$ cat src/rtl/page_table_walker.sv
// rtl/page_table_walker.sv - two-level page table walker that refills the TLB from shared RAM
// Walks an Sv32-style split table and either pulses unfault with the physical address or holds page_fault.
module page_table_walker #(
   parameter int bit_count         = 32,
   parameter int page_offset_width = 12,
   parameter int index_width       = 10,
   parameter int walk_count_width  = 16
) (
   input  logic                                   clk,
   input  logic                                   rst,
   input  logic                                   walk_req,
   input  logic [bit_count-1:0]                   vaddr,
   input  logic [bit_count-page_offset_width-1:0] ptbr,
   output logic [bit_count-1:0]                   walk_paddr,
   output logic                                   unfault,
   output logic                                   page_fault,
   output logic                                   busy,
   output logic                                   mem_req,
   output logic [bit_count-1:0]                   mem_addr,
   input  logic                                   mem_ack,
   input  logic [bit_count-1:0]                   mem_rdata,
   output logic [walk_count_width-1:0]            walk_count
);

   localparam int ppn_width = bit_count - page_offset_width;
   localparam int pad_width = page_offset_width - index_width;

   typedef enum logic [2:0] {
      IDLE,
      L1_REQ,
      L2_REQ,
      DONE,
      HOLD,
      ERR
   } state_t;

   state_t                      state_q, state_d;
   logic [bit_count-1:0]        va_q, va_d;
   logic [ppn_width-1:0]        pte1_q, pte1_d;
   logic [bit_count-1:0]        paddr_q, paddr_d;
   logic [walk_count_width-1:0] count_q, count_d;

   // PTE bits [11:1] carry permissions this walker does not enforce.
   logic unused_pte_bits;
   assign unused_pte_bits = ^mem_rdata[page_offset_width-1:1];

   always_ff @(posedge clk or negedge rst) begin
      if (!rst) begin
         state_q <= IDLE;
         va_q    <= '0;
         pte1_q  <= '0;
         paddr_q <= '0;
         count_q <= '0;
      end else begin
         state_q <= state_d;
         va_q    <= va_d;
         pte1_q  <= pte1_d;
         paddr_q <= paddr_d;
         count_q <= count_d;
      end
   end

   always_comb begin
      state_d    = state_q;
      va_d       = va_q;
      pte1_d     = pte1_q;
      paddr_d    = paddr_q;
      count_d    = count_q;
      unfault    = 1'b0;
      page_fault = 1'b0;
      busy       = 1'b1;
      mem_req    = 1'b0;
      mem_addr   = '0;
      case (state_q)
         IDLE: begin
            busy = 1'b0;
            if (walk_req) begin
               va_d    = vaddr;
               state_d = L1_REQ;
            end
         end
         L1_REQ: begin
            mem_req  = 1'b1;
            mem_addr = {ptbr, va_q[bit_count-1 -: index_width], {pad_width{1'b0}}};
            if (mem_ack) begin
               if (mem_rdata[0]) begin
                  pte1_d  = mem_rdata[bit_count-1:page_offset_width];
                  state_d = L2_REQ;
               end else begin
                  state_d = ERR;
               end
            end
         end
         L2_REQ: begin
            mem_req  = 1'b1;
            mem_addr = {pte1_q, va_q[page_offset_width+index_width-1:page_offset_width],
                        {pad_width{1'b0}}};
            if (mem_ack) begin
               if (mem_rdata[0]) begin
                  paddr_d = {mem_rdata[bit_count-1:page_offset_width],
                             va_q[page_offset_width-1:0]};
                  state_d = DONE;
               end else begin
                  state_d = ERR;
               end
            end
         end
         DONE: begin
            unfault = 1'b1;
            count_d = count_q + 1'b1;
            state_d = HOLD;
         end
         // Gives the TLB a cycle to re-compare before walk_req is trusted again.
         HOLD: begin
            state_d = IDLE;
         end
         ERR: begin
            page_fault = 1'b1;
            if (!walk_req) begin
               state_d = IDLE;
            end
         end
         default: begin
            state_d = IDLE;
         end
      endcase
   end

   assign walk_paddr = paddr_q;
   assign walk_count = count_q;

endmodule
$ cat config.mk
export PLATFORM = ihp-sg13g2
export DESIGN_NAME = page_table_walker
export DESIGN_NICKNAME = d
export VERILOG_FILES = /design/src/rtl/page_table_walker.sv
export SDC_FILE = /design/constraint.sdc
export NUM_CORES = 1
export LEC_CHECK = 0
export BUFFER_PORTS_ARGS = -buffer_cell sg13g2_buf_2
export CORE_MARGIN = 25
export CORE_UTILIZATION = 54
export DETAILED_ROUTE_END_ITERATION = 16
export HOLD_SLACK_MARGIN = 0.02
export PLACE_DENSITY = 0.94
export SYNTH_ARGS = -nofsm -noshare
export SYNTH_HDL_FRONTEND = slang
export SYNTH_SLANG_ARGS = --single-unit
export TNS_END_PERCENT = 5
$ cat constraint.sdc
create_clock -name clk -period 2 [get_ports clk]
set_input_delay 0.5 -clock clk [delete_from_list [all_inputs] [get_ports clk]]
set_output_delay 0.5 -clock clk [all_outputs]
set_load 0.02 [all_outputs]
### Yosys cells after proc, flatten, opt, wreduce, memory -nomap -nowiden

Cells that the tools add are included.
W data, S select, Z words.

| storage, ports and cells | value |
|---|---|
| bits in registers | 103 |
| latch bits | 0 |
| memory bits (writable) | 0 |
| bits in read-only memories | 0 |
| input bits | 88 |
| logic and storage cells | 32 |
| memories | 0 |

| operators by class | value |
|---|---|
| add/subtract/negate cells | 1 |
| $mul | 0 |
| div/mod/pow operators | 0 |
| $lt $le $gt $ge | 0 |
| equality and inequality tests | 8 |
| shift operators | 0 |
| mux-type cells | 12 |
| bitwise gates (word level) | 0 |
| reduce and logical (&&, ||, !) cells | 6 |

Operators with widths:

| kind | count |
|---|---|
| $pmux W32 S2 | 1 |
| $mux W3 | 6 |
| $add A16 B1 Y16 const B | 1 |
| $pmux W3 S5 | 1 |
| $ne A2 B2 Y1 const B | 4 |
| $eq A3 B2 Y1 const B | 2 |
| $reduce_and A3 Y1 | 2 |
| $mux W1 | 4 |
| $reduce_and A4 Y1 | 1 |
| $eq A3 B1 Y1 const B | 1 |
| $eq A3 B3 Y1 const B | 1 |
| $logic_not A3 Y1 | 1 |
| $reduce_and A2 Y1 | 1 |
| $reduce_or A2 Y1 | 1 |

### Logic depth before layout (Yosys ltp)

Gate-level depths: netlist (run 1).

| depth | value |
|---|---|
| depth in word-level cells | 3 |
| depth in mapped cells | 6 |
| mapped depth without buffers | 4 |

### Worst setup path before layout (run 1)

No wires, ideal clock.

| path | value |
|---|---|
| kind | reg-to-output |
| from | reg state_q[0] |
| to | out mem_addr[10] |
| data arrival time | 0.876 ns |
| data required time | 1.500 ns |
| setup slack | 0.624 ns |
| cell stages (with the launch flop) | 6 |
| path buffers | 1 |
| path through | dfrbpq_1 nor2b_1 nor2b_1 buf_1 a22oi_1 inv_1 |

| on the way | value |
|---|---|
| word-level cells in the longest chain between the ends | 2 |
| elaborated cells on any way between the ends | 3 |
| classes of those cells | 2 x eq/ne; 1 x mux |

Ends and longest elaborated chain:

| item | RTL line | text |
|---|---|---|
| from (decl) | 37 | `state_t state_q, state_d;` |
| from (signal assigned) | 55 | `state_q <= state_d;` |
| $eq A3 B2 Y1 or $eq A3 B1 Y1 (tied branches) | 74 | `case (state_q)` |
| $pmux W32 S2 * | 74 |  |
| to (decl) | 19 | `output logic [bit_count-1:0] mem_addr,` |

Every way passes the cells marked *; elsewhere a longest branch is shown, timed or not.

### Final worst setup path (run 1)

| path | value |
|---|---|
| from | reg state_q[2] |
| to | out mem_addr[2] |

The elaborated chain is that of the path after synthesis.

==> impl_metrics.json, run 1 <==
{
  "worstRegToRegCells": 6,
  "first_pass_iters": 4,
  "path_class": "reg2out",
  "vdd_ir_drop_max_v": 0.0100,
  "grt_max_degree": 17,
  "synth.most_common_cell": "dfrbpq_1",
  "rsz0062_at_grt": "false",
  "grtUsageTotal": 0.0828,
  "cts.clk_slew.worst_paths_ns": 0.04,
  "layout-drive-gt1-share": 0.347,
  "yosys.area.top_type": "dfrbpq_1",
  "drv_slew": 0,
  "yosysWarningCount": 1,
  "fin_tns_setup_ns": 0,
  "path_depth": 7,
  "area_growth_pct": 26.9,
  "wl_metal2_mm": 9.60,
  "io_buffers": 158,
  "cts_root_buffer": "buf_4",
  "combPwrFrac": 0.286,
  "critPathArrivalTime_ns": 1.37,
  "hold_viol": 0,
  "cp_slowest_cell": "dfrbpq_1",
  "power_frac_clock": 0.146,
  "power.switching_w": 0.00197,
  "antenna_cells": 0,
  "wl_mm": 17.9,
  "ys.flop_type": "dfrbpq_1",
  "clock_path_buffers": 2,
  "cp-end-kind": "output pin",
  "ios": 172,
  "outcome": "finished with violations",
  "metal3WireLength_mm": 8.03,
  "wl_per_cell_um": 32.9,
  "start_util": 0.559,
  "vias_per_cell": 5.89,
  "drt_iter0_markers": 171,
  "taps": 0,
  "p_leak_nw": 335,
  "avgSynthCellArea_um2": 23.8,
  "seq_area_frac_synth": 0.641,
  "drv_cap": 0,
  "grt_pass1_wl_mm": 26.2,
  "hpwl_mm": 14.4,
  "cellInternalPower_w": 0.00570,
  "hp-class": "reg2reg",
  "die_x_um": 171,
  "insertion_delay_ns": 0.33,
  "synth-seq-cells": 103,
  "grt_antenna_before_repair": 0,
  "worstPathRequired_ns": 1.50,
  "postRouteAntennaNets": 0,
  "setup_violations": 0,
  "cp_top_family": "buffers and inverters",
  "final_nets": 625,
  "die_h_um": 171,
  "min_period_ns": 1.87,
  "p_seq_frac": 0.568,
  "numCtsBuffers": 17,
  "finalClockSkew_ns": 0.00506,
  "cts_hold_buf": 0,
  "cts_sinks": 103,
  "hold_path_depth": 1,
  "core_region_area_um2": 14100,
  "crit_top_cell": "buf_1",
  "violations": "max-fanout violations",
  "fmax_mhz": 535,
  "syn-instance-count": 330,
  "worstPathMaxFanout": 7,
  "worst_path_largest_cell_delay_ns": 0.24,
  "crit_chain": "nor2_2 -> and2_2 -> buf_1 -> buf_1 -> a22oi_1 -> inv_1 -> buf_2",
  "path_buf_inv": 4,
  "yosys-top-cells-area": "dfrbpq_1 64%, mux2_1 19%, a22oi_1 4.4%",
  "cts_tree": "done",
  "dr_wl_metal4_um": 286,
  "yosysTopAreaCellShare": 0.641,
  "swShare": 0.256,
  "syn-cell-area_um2": 7870,
  "vias": 3204,
  "critPathLaunchType": "flip-flop",
  "worst_pin_slew_ns": 0.328,
  "die-area_um2": 29100,
  "rows": 31,
  "layout_worst_path_cycle_share": 0.935,
  "overflow": 0,
  "drc": 0,
  "synth.distinct_cells": 24,
  "routabilityCongestion": 0.594,
  "whs_ns": 0.281,
  "cts_max_level": 4,
  "drv_fanout": 1,
  "grt_pass1_vias": 3421,
  "yosys-top-cells-count": "103 x dfrbpq_1, 84 x mux2_1, 33 x inv_1",
  "p_per_area_nw_per_um2": 768,
  "slew-limit-headroom": 0.869
}
[metal layers]
layer,vias to the layer above,part of all wire,track usage
Metal5,-,0,0
Metal4,0,0.016,0
Metal3,67,0.45,0.131
Metal1,1645,-,-
Metal2,1492,0.54,0.209
[per-stage QoR]
step | area (µm²) | total power (W) | setup slack, ns | util | std cells
CTS | 9940 | 0.00768 | 0.00835 | 0.707 | 541
finish | 9990 | 0.00767 | 0.130 | 0.710 | 544
global placement | 9500 | 0.00643 | 0.384 | 0.675 | 515
floorplan | 7870 | 0.00559 | 0.624 | - | 331
detailed placement | 9500 | 0.00654 | 0.322 | 0.675 | 515
global route | 9990 | 0.00801 | 0.00643 | 0.710 | 544
[worst paths after layout]
path / startpoint / end / slack, ns
min in group asynchronous: rst / va_q[20] / 0.38
setup / recovery: state_q[2] / mem_addr[2] / 0.13
hold reg to reg: walk_count[15] / walk_count[15] / 0.28
hold / removal: walk_count[15] / walk_count[15] / 0.28
max in group asynchronous: rst / walk_paddr[20] / 1.11
setup reg to reg: state_q[0] / pte1_q[6] / 0.53
[logic make-up after synthesis]
family	after synthesis	share of synthesized area
flops	103	0.641
simple gates	39	0.0450
xor+xnor	16	0.0295
mux	84	0.194
other cells	1	0.000923
compound gates	36	0.0487
buf+inv	51	0.0406
[worst register-to-register path, stage delays in order, from the launching register on]
cell	delay [ns]
dfrbpq_2	0.22
nor2b_2	0.14
nor2b_1	0.14
buf_4	0.15
and2_1	0.21
buf_1	0.27
mux2_1	0.22
[power groups by stage]
stage | clock [W] | sequential (W) | combinational, W
2_1_floorplan | 0 | 0.00444 | 0.00114
3_3_place_gp | 0 | 0.00433 | 0.00209
3_5_place_dp | 0 | 0.00437 | 0.00216
4_1_cts | 0.00113 | 0.00435 | 0.00219
5_1_grt | 0.00122 | 0.00442 | 0.00237
6_report | 0.00112 | 0.00436 | 0.00219
[area by class of cell]
type	count	area, µm²
Fill cell	590	4080
Sequential cell	103	5050
Timing Repair Buffer	205	1800
Multi-Input combinational cell	175	2500
Clock inverter	9	49.0
Inverter	33	180
Clock buffer	17	392
Tie cell	2	14.5
[cell usage in the layout, fill, tap and decap left out, types with 2 or more instances in the layout]
cell,count
buf_2,164
dfrbpq_1,102
mux2_1,84
inv_1,42
buf_1,39
a22oi_1,32
buf_8,16
xnor2_1,13
nand2_1,9
nor2_1,6
nand3_1,5
and2_1,4
nand4_1,4
xor2_1,3
buf_4,3
a21oi_1,2
o21ai_1,2
tielo,2
[registers in the layout (all words and copies together), names as in the netlist]
name	flops
state_q	3
walk_paddr	32
pte1_q	20
walk_count	16
va_q	32
[repair_timing]
| item | in CTS | in global routing |
|---|---|---|
| gates resized for setup | 3 | 6 |
| setup buffers | 0 | 3 |
| pin swaps | 0 | 1 |
| setup endpoints to repair | 15 | 22 |
Power figures use the tool's default switching activity.
==> run 2, diff against run 1 <==
--- a/config.mk
+++ b/config.mk
@@ -8,6 +8,7 @@
 export BUFFER_PORTS_ARGS = -buffer_cell sg13g2_buf_2
 export CORE_MARGIN = 25
 export CORE_UTILIZATION = 54
+export CTS_BUF_LIST = sg13g2_buf_8 sg13g2_buf_16
 export DETAILED_ROUTE_END_ITERATION = 16
 export HOLD_SLACK_MARGIN = 0.02
 export PLACE_DENSITY = 0.94
==> run 2 against run 1 <==
Effect of this change: global-route usage decreased by 0.11 points; clock power grew 62%; clock skew grew 0.0035 ns; combinational power hardly changed; setup slack gained 0.0027 ns; the flow still finishes with violations (max-fanout violations); count of clock-buffer cells in the layout unchanged; maximum frequency up 0.14%; sequential power hardly changed.
==> impl_metrics.json, run 2 (same netlist as run 1, synthesis figures left out) <==
{
  "outcome": "finished with violations",
  "violations": "max-fanout violations",
  "layout.cells.most_common": "buf_2",
  "grtUsageTotal": 0.0817,
  "drv_slew": 0,
  "die_x_um": 171,
  "critPathArrivalTime_ns": 1.37,
  "min_period_ns": 1.87,
  "insertion_delay_ns": 0.29,
  "rows": 31,
  "slew-limit-headroom": 0.870,
  "vias_per_cell": 5.79,
  "worstPathMaxFanout": 8,
  "hp-start": "walk_count[15]",
  "clock_path_buffers": 2,
  "io_buffers": 158,
  "vdd_ir_drop_max_v": 0.0132,
  "overflow": 0,
  "highest_layer": "Metal4",
  "ios": 172,
  "hpwl_mm": 14.4,
  "metal3WireLength_mm": 7.99,
  "reg2reg_setup_slack_ns": 0.55,
  "cts_root_buffer": "buf_8",
  "p_leak_nw": 327,
  "hp-class": "reg2reg",
  "dr_wl_metal4_um": 117,
  "cts_tree": "done",
  "grt_pass1_vias": 3397,
  "core_region_area_um2": 14100,
  "setup_slack_ns": 0.132,
  "path_class": "reg2out",
  "die-area_um2": 29100,
  "antenna_cells": 0,
  "drv_fanout": 1,
  "r2r_end": "pte1_q[17]",
  "grt_pass1_wl_mm": 25.8,
  "hold_path_depth": 1,
  "wl_mm": 17.6,
  "fillCellCount": 554,
  "critPathLaunchType": "flip-flop",
  "worstRegToRegCells": 6,
  "cp-end-kind": "output pin",
  "worstPathRequired_ns": 1.50,
  "drc": 0,
  "vias": 3150,
  "grt_antenna_before_repair": 0,
  "rr_startpoint": "state_q[0]",
  "routabilityCongestion": 0.594,
  "p_total_w": 0.00833,
  "cts.clk_slew.worst_paths_ns": 0.03,
  "cts_sinks": 103,
  "wl_per_cell_um": 32.4,
  "numCtsBuffers": 17,
  "drv_cap": 0,
  "hold_viol": 0,
  "fin_tns_setup_ns": 0,
  "layout-drive-gt1-share": 0.344,
  "die_h_um": 171,
  "min_to": "walk_count[15]",
  "finalClockSkew_ns": 0.00854,
  "postRouteAntennaNets": 0,
  "drt_iter0_markers": 151,
  "setup_violations": 0,
  "taps": 0,
  "first_pass_iters": 4,
  "layout_worst_path_cycle_share": 0.934,
  "worst_pin_slew_ns": 0.327,
  "area_growth_pct": 31.3,
  "dp_slack_ns": 0.322,
  "wl_metal2_mm": 9.49,
  "p_per_area_nw_per_um2": 807,
  "grt_max_degree": 17,
  "rsz0062_at_grt": "false",
  "fmax_mhz": 535,
  "start_util": 0.559,
  "layout_common_cells": "164 x buf_2, 102 x dfrbpq_1, 84 x mux2_1, 42 x inv_1, 40 x buf_1",
  "final_nets": 625,
  "cts_max_level": 4
}
==> run 2: cell types whose count changed in the layout (fill, tap and decap cells not counted) <==
cell | before | now
buf_1 | 39 | 40
buf_16 | 0 | 16
buf_8 | 16 | 1
nor2_2 | 1 | 0
buf_4 | 3 | 1
nor2_1 | 6 | 7
==> run 2: worst max-delay path: stages (launching register included) <==
cell and delay, ns:
dfrbpq_1 0.23, nor2_1 0.15, and2_2 0.17, buf_2 0.11, buf_1 0.16, a22oi_1 0.11
inv_1 0.05, buf_2 0.10
==> run 2: worst max path at each step <==
stage	endpoint	from	cells past startpoint	slack [ns]
floorplan	mem_addr[10]	state_q[0]	5	0.62
global placement	mem_addr[12]	state_q[2]	7	0.38
detailed placement	mem_addr[12]	state_q[0]	7	0.32
CTS	mem_addr[12]	state_q[2]	7	0.01
global route	mem_addr[12]	state_q[2]	7	0.03
finish	mem_addr[12]	state_q[2]	7	0.13
==> run 2: per-stage QoR <==
stage / utilization / hold WS (ns) / cell area, µm² / cells
3_3_place_gp: 0.675 / 0.269 / 9500 / 515
3_5_place_dp: 0.675 / 0.272 / 9500 / 515
2_1_floorplan: - / 0.295 / 7870 / 331
6_report: 0.735 / 0.283 / 10300 / 544
4_1_cts: 0.732 / 0.280 / 10300 / 541
5_1_grt: 0.735 / 0.292 / 10300 / 544
==> run 2: cell type report <==
cell class	instances	area, µm²	share of cell area
repair buffers	205	1790	0.173
flip-flops and latches	103	5050	0.488
clock buffers	17	749	0.0725
clock inverters	9	49.0	0.00474
multi-input cells	175	2500	0.242
inverters	33	180	0.0174
tie cells	2	14.5	0.00140
==> run 2: metal layers <==
layer / vias to the layer above / track usage
Metal4: 0 / 0
Metal1: 1646 / -
Metal5: - / 0
Metal2: 1471 / 0.203
Metal3: 33 / 0.131
==> run 2: what timing repair did <==
| item | 4_1_cts | 5_1_grt |
|---|---|---|
| pin swaps | 0 | 1 |
| resized for setup | 1 | 5 |
| cloned | 0 | 0 |
| setup endpoints to repair | 3 | 22 |
| setup buffers | 0 | 3 |
| hold buffers | 0 | 0 |
==> run 2: power by group <==
part,internal (W),switching [W]
clock network,0.00121,0.000598
logic,0.00107,0.00110
registers,0.00401,0.000341
==> run 3, diff against run 2 <==
--- a/config.mk
+++ b/config.mk
@@ -7,11 +7,11 @@
 export LEC_CHECK = 0
 export BUFFER_PORTS_ARGS = -buffer_cell sg13g2_buf_2
 export CORE_MARGIN = 25
-export CORE_UTILIZATION = 54
+export CORE_UTILIZATION = 50
 export CTS_BUF_LIST = sg13g2_buf_8 sg13g2_buf_16
 export DETAILED_ROUTE_END_ITERATION = 16
 export HOLD_SLACK_MARGIN = 0.02
-export PLACE_DENSITY = 0.94
+export PLACE_DENSITY = 0.88
 export SYNTH_ARGS = -nofsm -noshare
 export SYNTH_HDL_FRONTEND = slang
 export SYNTH_SLANG_ARGS = --single-unit
==> constraint.sdc (replaced) <==
create_clock -name clk -period 1.9 [get_ports clk]
set_input_delay 0.475 -clock clk [delete_from_list [all_inputs] [get_ports clk]]
set_output_delay 0.475 -clock clk [all_outputs]
set_load 0.02 [all_outputs]
==> run 3 against run 2 <==
Effect of this change: flip-flop and latch count unchanged; non-clock buffer count is 4 lower; critical endpoint is now mem_addr[16]; critical path depth stayed put; critical path type unchanged; first-iteration DRC count down 6.6%; the flow still finishes with violations (max-fanout violations); highest routed layer unchanged.
==> impl_metrics.json, run 3 (same netlist as run 1, synthesis figures left out) <==
{
  "finalNonFillerCells": 540,
  "reg2reg_setup_slack_ns": 0.42,
  "fmax_mhz": 564,
  "numCtsBuffers": 17,
  "finalClockSkew_ns": 0.00162,
  "postRouteAntennaNets": 0,
  "grt_max_degree": 17,
  "cts_root_buffer": "buf_8",
  "area_growth_pct": 31.4,
  "violations": "max-fanout violations",
  "drv_slew": 0,
  "worstRegToRegCells": 7,
  "setup_violations": 0,
  "drt_iter0_markers": 141,
  "die_h_um": 175,
  "cts_hold_buf": 0,
  "worstPathRequired_ns": 1.42,
  "path_buf_inv": 4,
  "drc": 0,
  "layout_common_cells": "166 x buf_2, 103 x dfrbpq_1, 84 x mux2_1, 42 x inv_1, 33 x buf_1",
  "taps": 0,
  "crit_end": "mem_addr[16]",
  "layout-drive-gt1-share": 0.352,
  "crit_top_cell": "nor2b_2",
  "outcome": "finished with violations",
  "ios": 172,
  "grt_pass1_vias": 3463,
  "die_x_um": 175,
  "worst_pin_slew_ns": 0.305,
  "grt_pass1_wl_mm": 26.7,
  "critPathLaunchType": "flip-flop",
  "drv_fanout": 1,
  "slew-limit-headroom": 0.878,
  "die-area_um2": 30800,
  "fin_tns_setup_ns": 0,
  "whs_ns": 0.293,
  "cts_max_level": 4,
  "grtUsageTotal": 0.0782,
  "layout_worst_path_cycle_share": 0.933,
  "hp-class": "reg2reg",
  "rr_startpoint": "state_q[2]",
  "io_buffers": 158,
  "overflow": 0,
  "start_util": 0.521,
  "worst_path_largest_cell_delay_ns": 0.24,
  "hold_viol": 0,
  "postPlaceCellArea_um2": 9520,
  "path_depth": 7,
  "final_area_um2": 10300,
  "rows": 32,
  "insertion_delay_ns": 0.29,
  "place_inst": 513,
  "vdd_ir_drop_max_v": 0.0107,
  "min_period_ns": 1.77,
  "p_per_area_nw_per_um2": 851,
  "critPathArrivalTime_ns": 1.30,
  "cts.clk_slew.worst_paths_ns": 0.03,
  "final_core_util": 0.685,
  "routabilityCongestion": 0.593,
  "rsz0062_at_grt": "false",
  "r2r_end": "walk_paddr[23]",
  "startpoint": "state_q[0]",
  "final_nets": 621,
  "crit_chain": "nor2b_2 -> nor2b_2 -> buf_8 -> buf_1 -> a22oi_1 -> inv_1 -> buf_2",
  "path_class": "reg2out",
  "antenna_cells": 0,
  "worstPathMaxFanout": 8,
  "vias_per_cell": 5.73,
  "cp_top_family": "buffers and inverters",
  "core_region_area_um2": 15100,
  "cp_slowest_cell": "dfrbpq_1",
  "layout.cells.most_common": "buf_2",
  "wl_mm": 17.8,
  "first_pass_iters": 4,
  "p_leak_nw": 391,
  "grt_antenna_before_repair": 0,
  "cp-end-kind": "output pin",
  "cts_tree": "done",
  "wl_per_cell_um": 33.0,
  "cts_sinks": 103,
  "vias": 3096,
  "hpwl_mm": 14.6,
  "clock_path_buffers": 2,
  "drv_cap": 0
}
run 3: cell count changes in the layout (fill, tap and decap cells not counted):
cell	change
nor2b_1	-1
buf_2	+2
buf_4	-1
buf_1	-7
dfrbpq_1	+1
dfrbpq_2	-1
nor2b_2	+1
buf_8	+2
run 3: routing by layer:
metal / global-route usage / vias to the layer above / routed length, µm / part of all wire
Metal5: 0 / - / 0 / 0
Metal2: 0.187 / 1435 / 9390 / 0.53
Metal3: 0.131 / 22 / 8310 / 0.47
Metal4: 0 / 0 / 92 / 0.0052
Metal1: - / 1639 / - / -
run 3: layout make-up:
type	count	area, µm²
clock buffer	17	749
clock inverter	9	49.0
fill	635	4760
inverter	33	180
multi-input combinational	175	2500
sequential	103	5050
tie	2	14.5
timing repair buffer	201	1790
run 3: repair_timing:
action,in CTS,in global routing
endpoints found under the setup margin,0,24
resized for setup,0,5
setup buffers,0,1
run 3: where the power goes:
| part | switching [W] | internal [W] | total [W] |
|---|---|---|---|
| combinational | 0.00116 | 0.00115 | 0.00232 |
| clock | 0.000624 | 0.00127 | 0.00190 |
| sequential | 0.000362 | 0.00422 | 0.00458 |
run 3: through the flow:
| stage | power, W | setup WS, ns |
|---|---|---|
| floorplan | 0.00588 | 0.549 |
| global placement | 0.00682 | 0.319 |
| detailed placement | 0.00693 | 0.319 |
| CTS | 0.00884 | 0.00345 |
| global route | 0.00916 | 0.00443 |
| finish | 0.00880 | 0.128 |
run 3: worst min-delay path by stage:
stage | from | end | slack, ns | cells past startpoint
2_1_floorplan | state_q[2] | state_q[1] | 0.29 | 1
3_5_place_dp | walk_count[9] | walk_count[9] | 0.28 | 1
4_1_cts | walk_count[9] | walk_count[9] | 0.30 | 1
5_1_grt | walk_count[9] | walk_count[9] | 0.31 | 1
3_3_place_gp | walk_count[15] | walk_count[15] | 0.27 | 1
6_report | walk_count[15] | walk_count[15] | 0.29 | 1
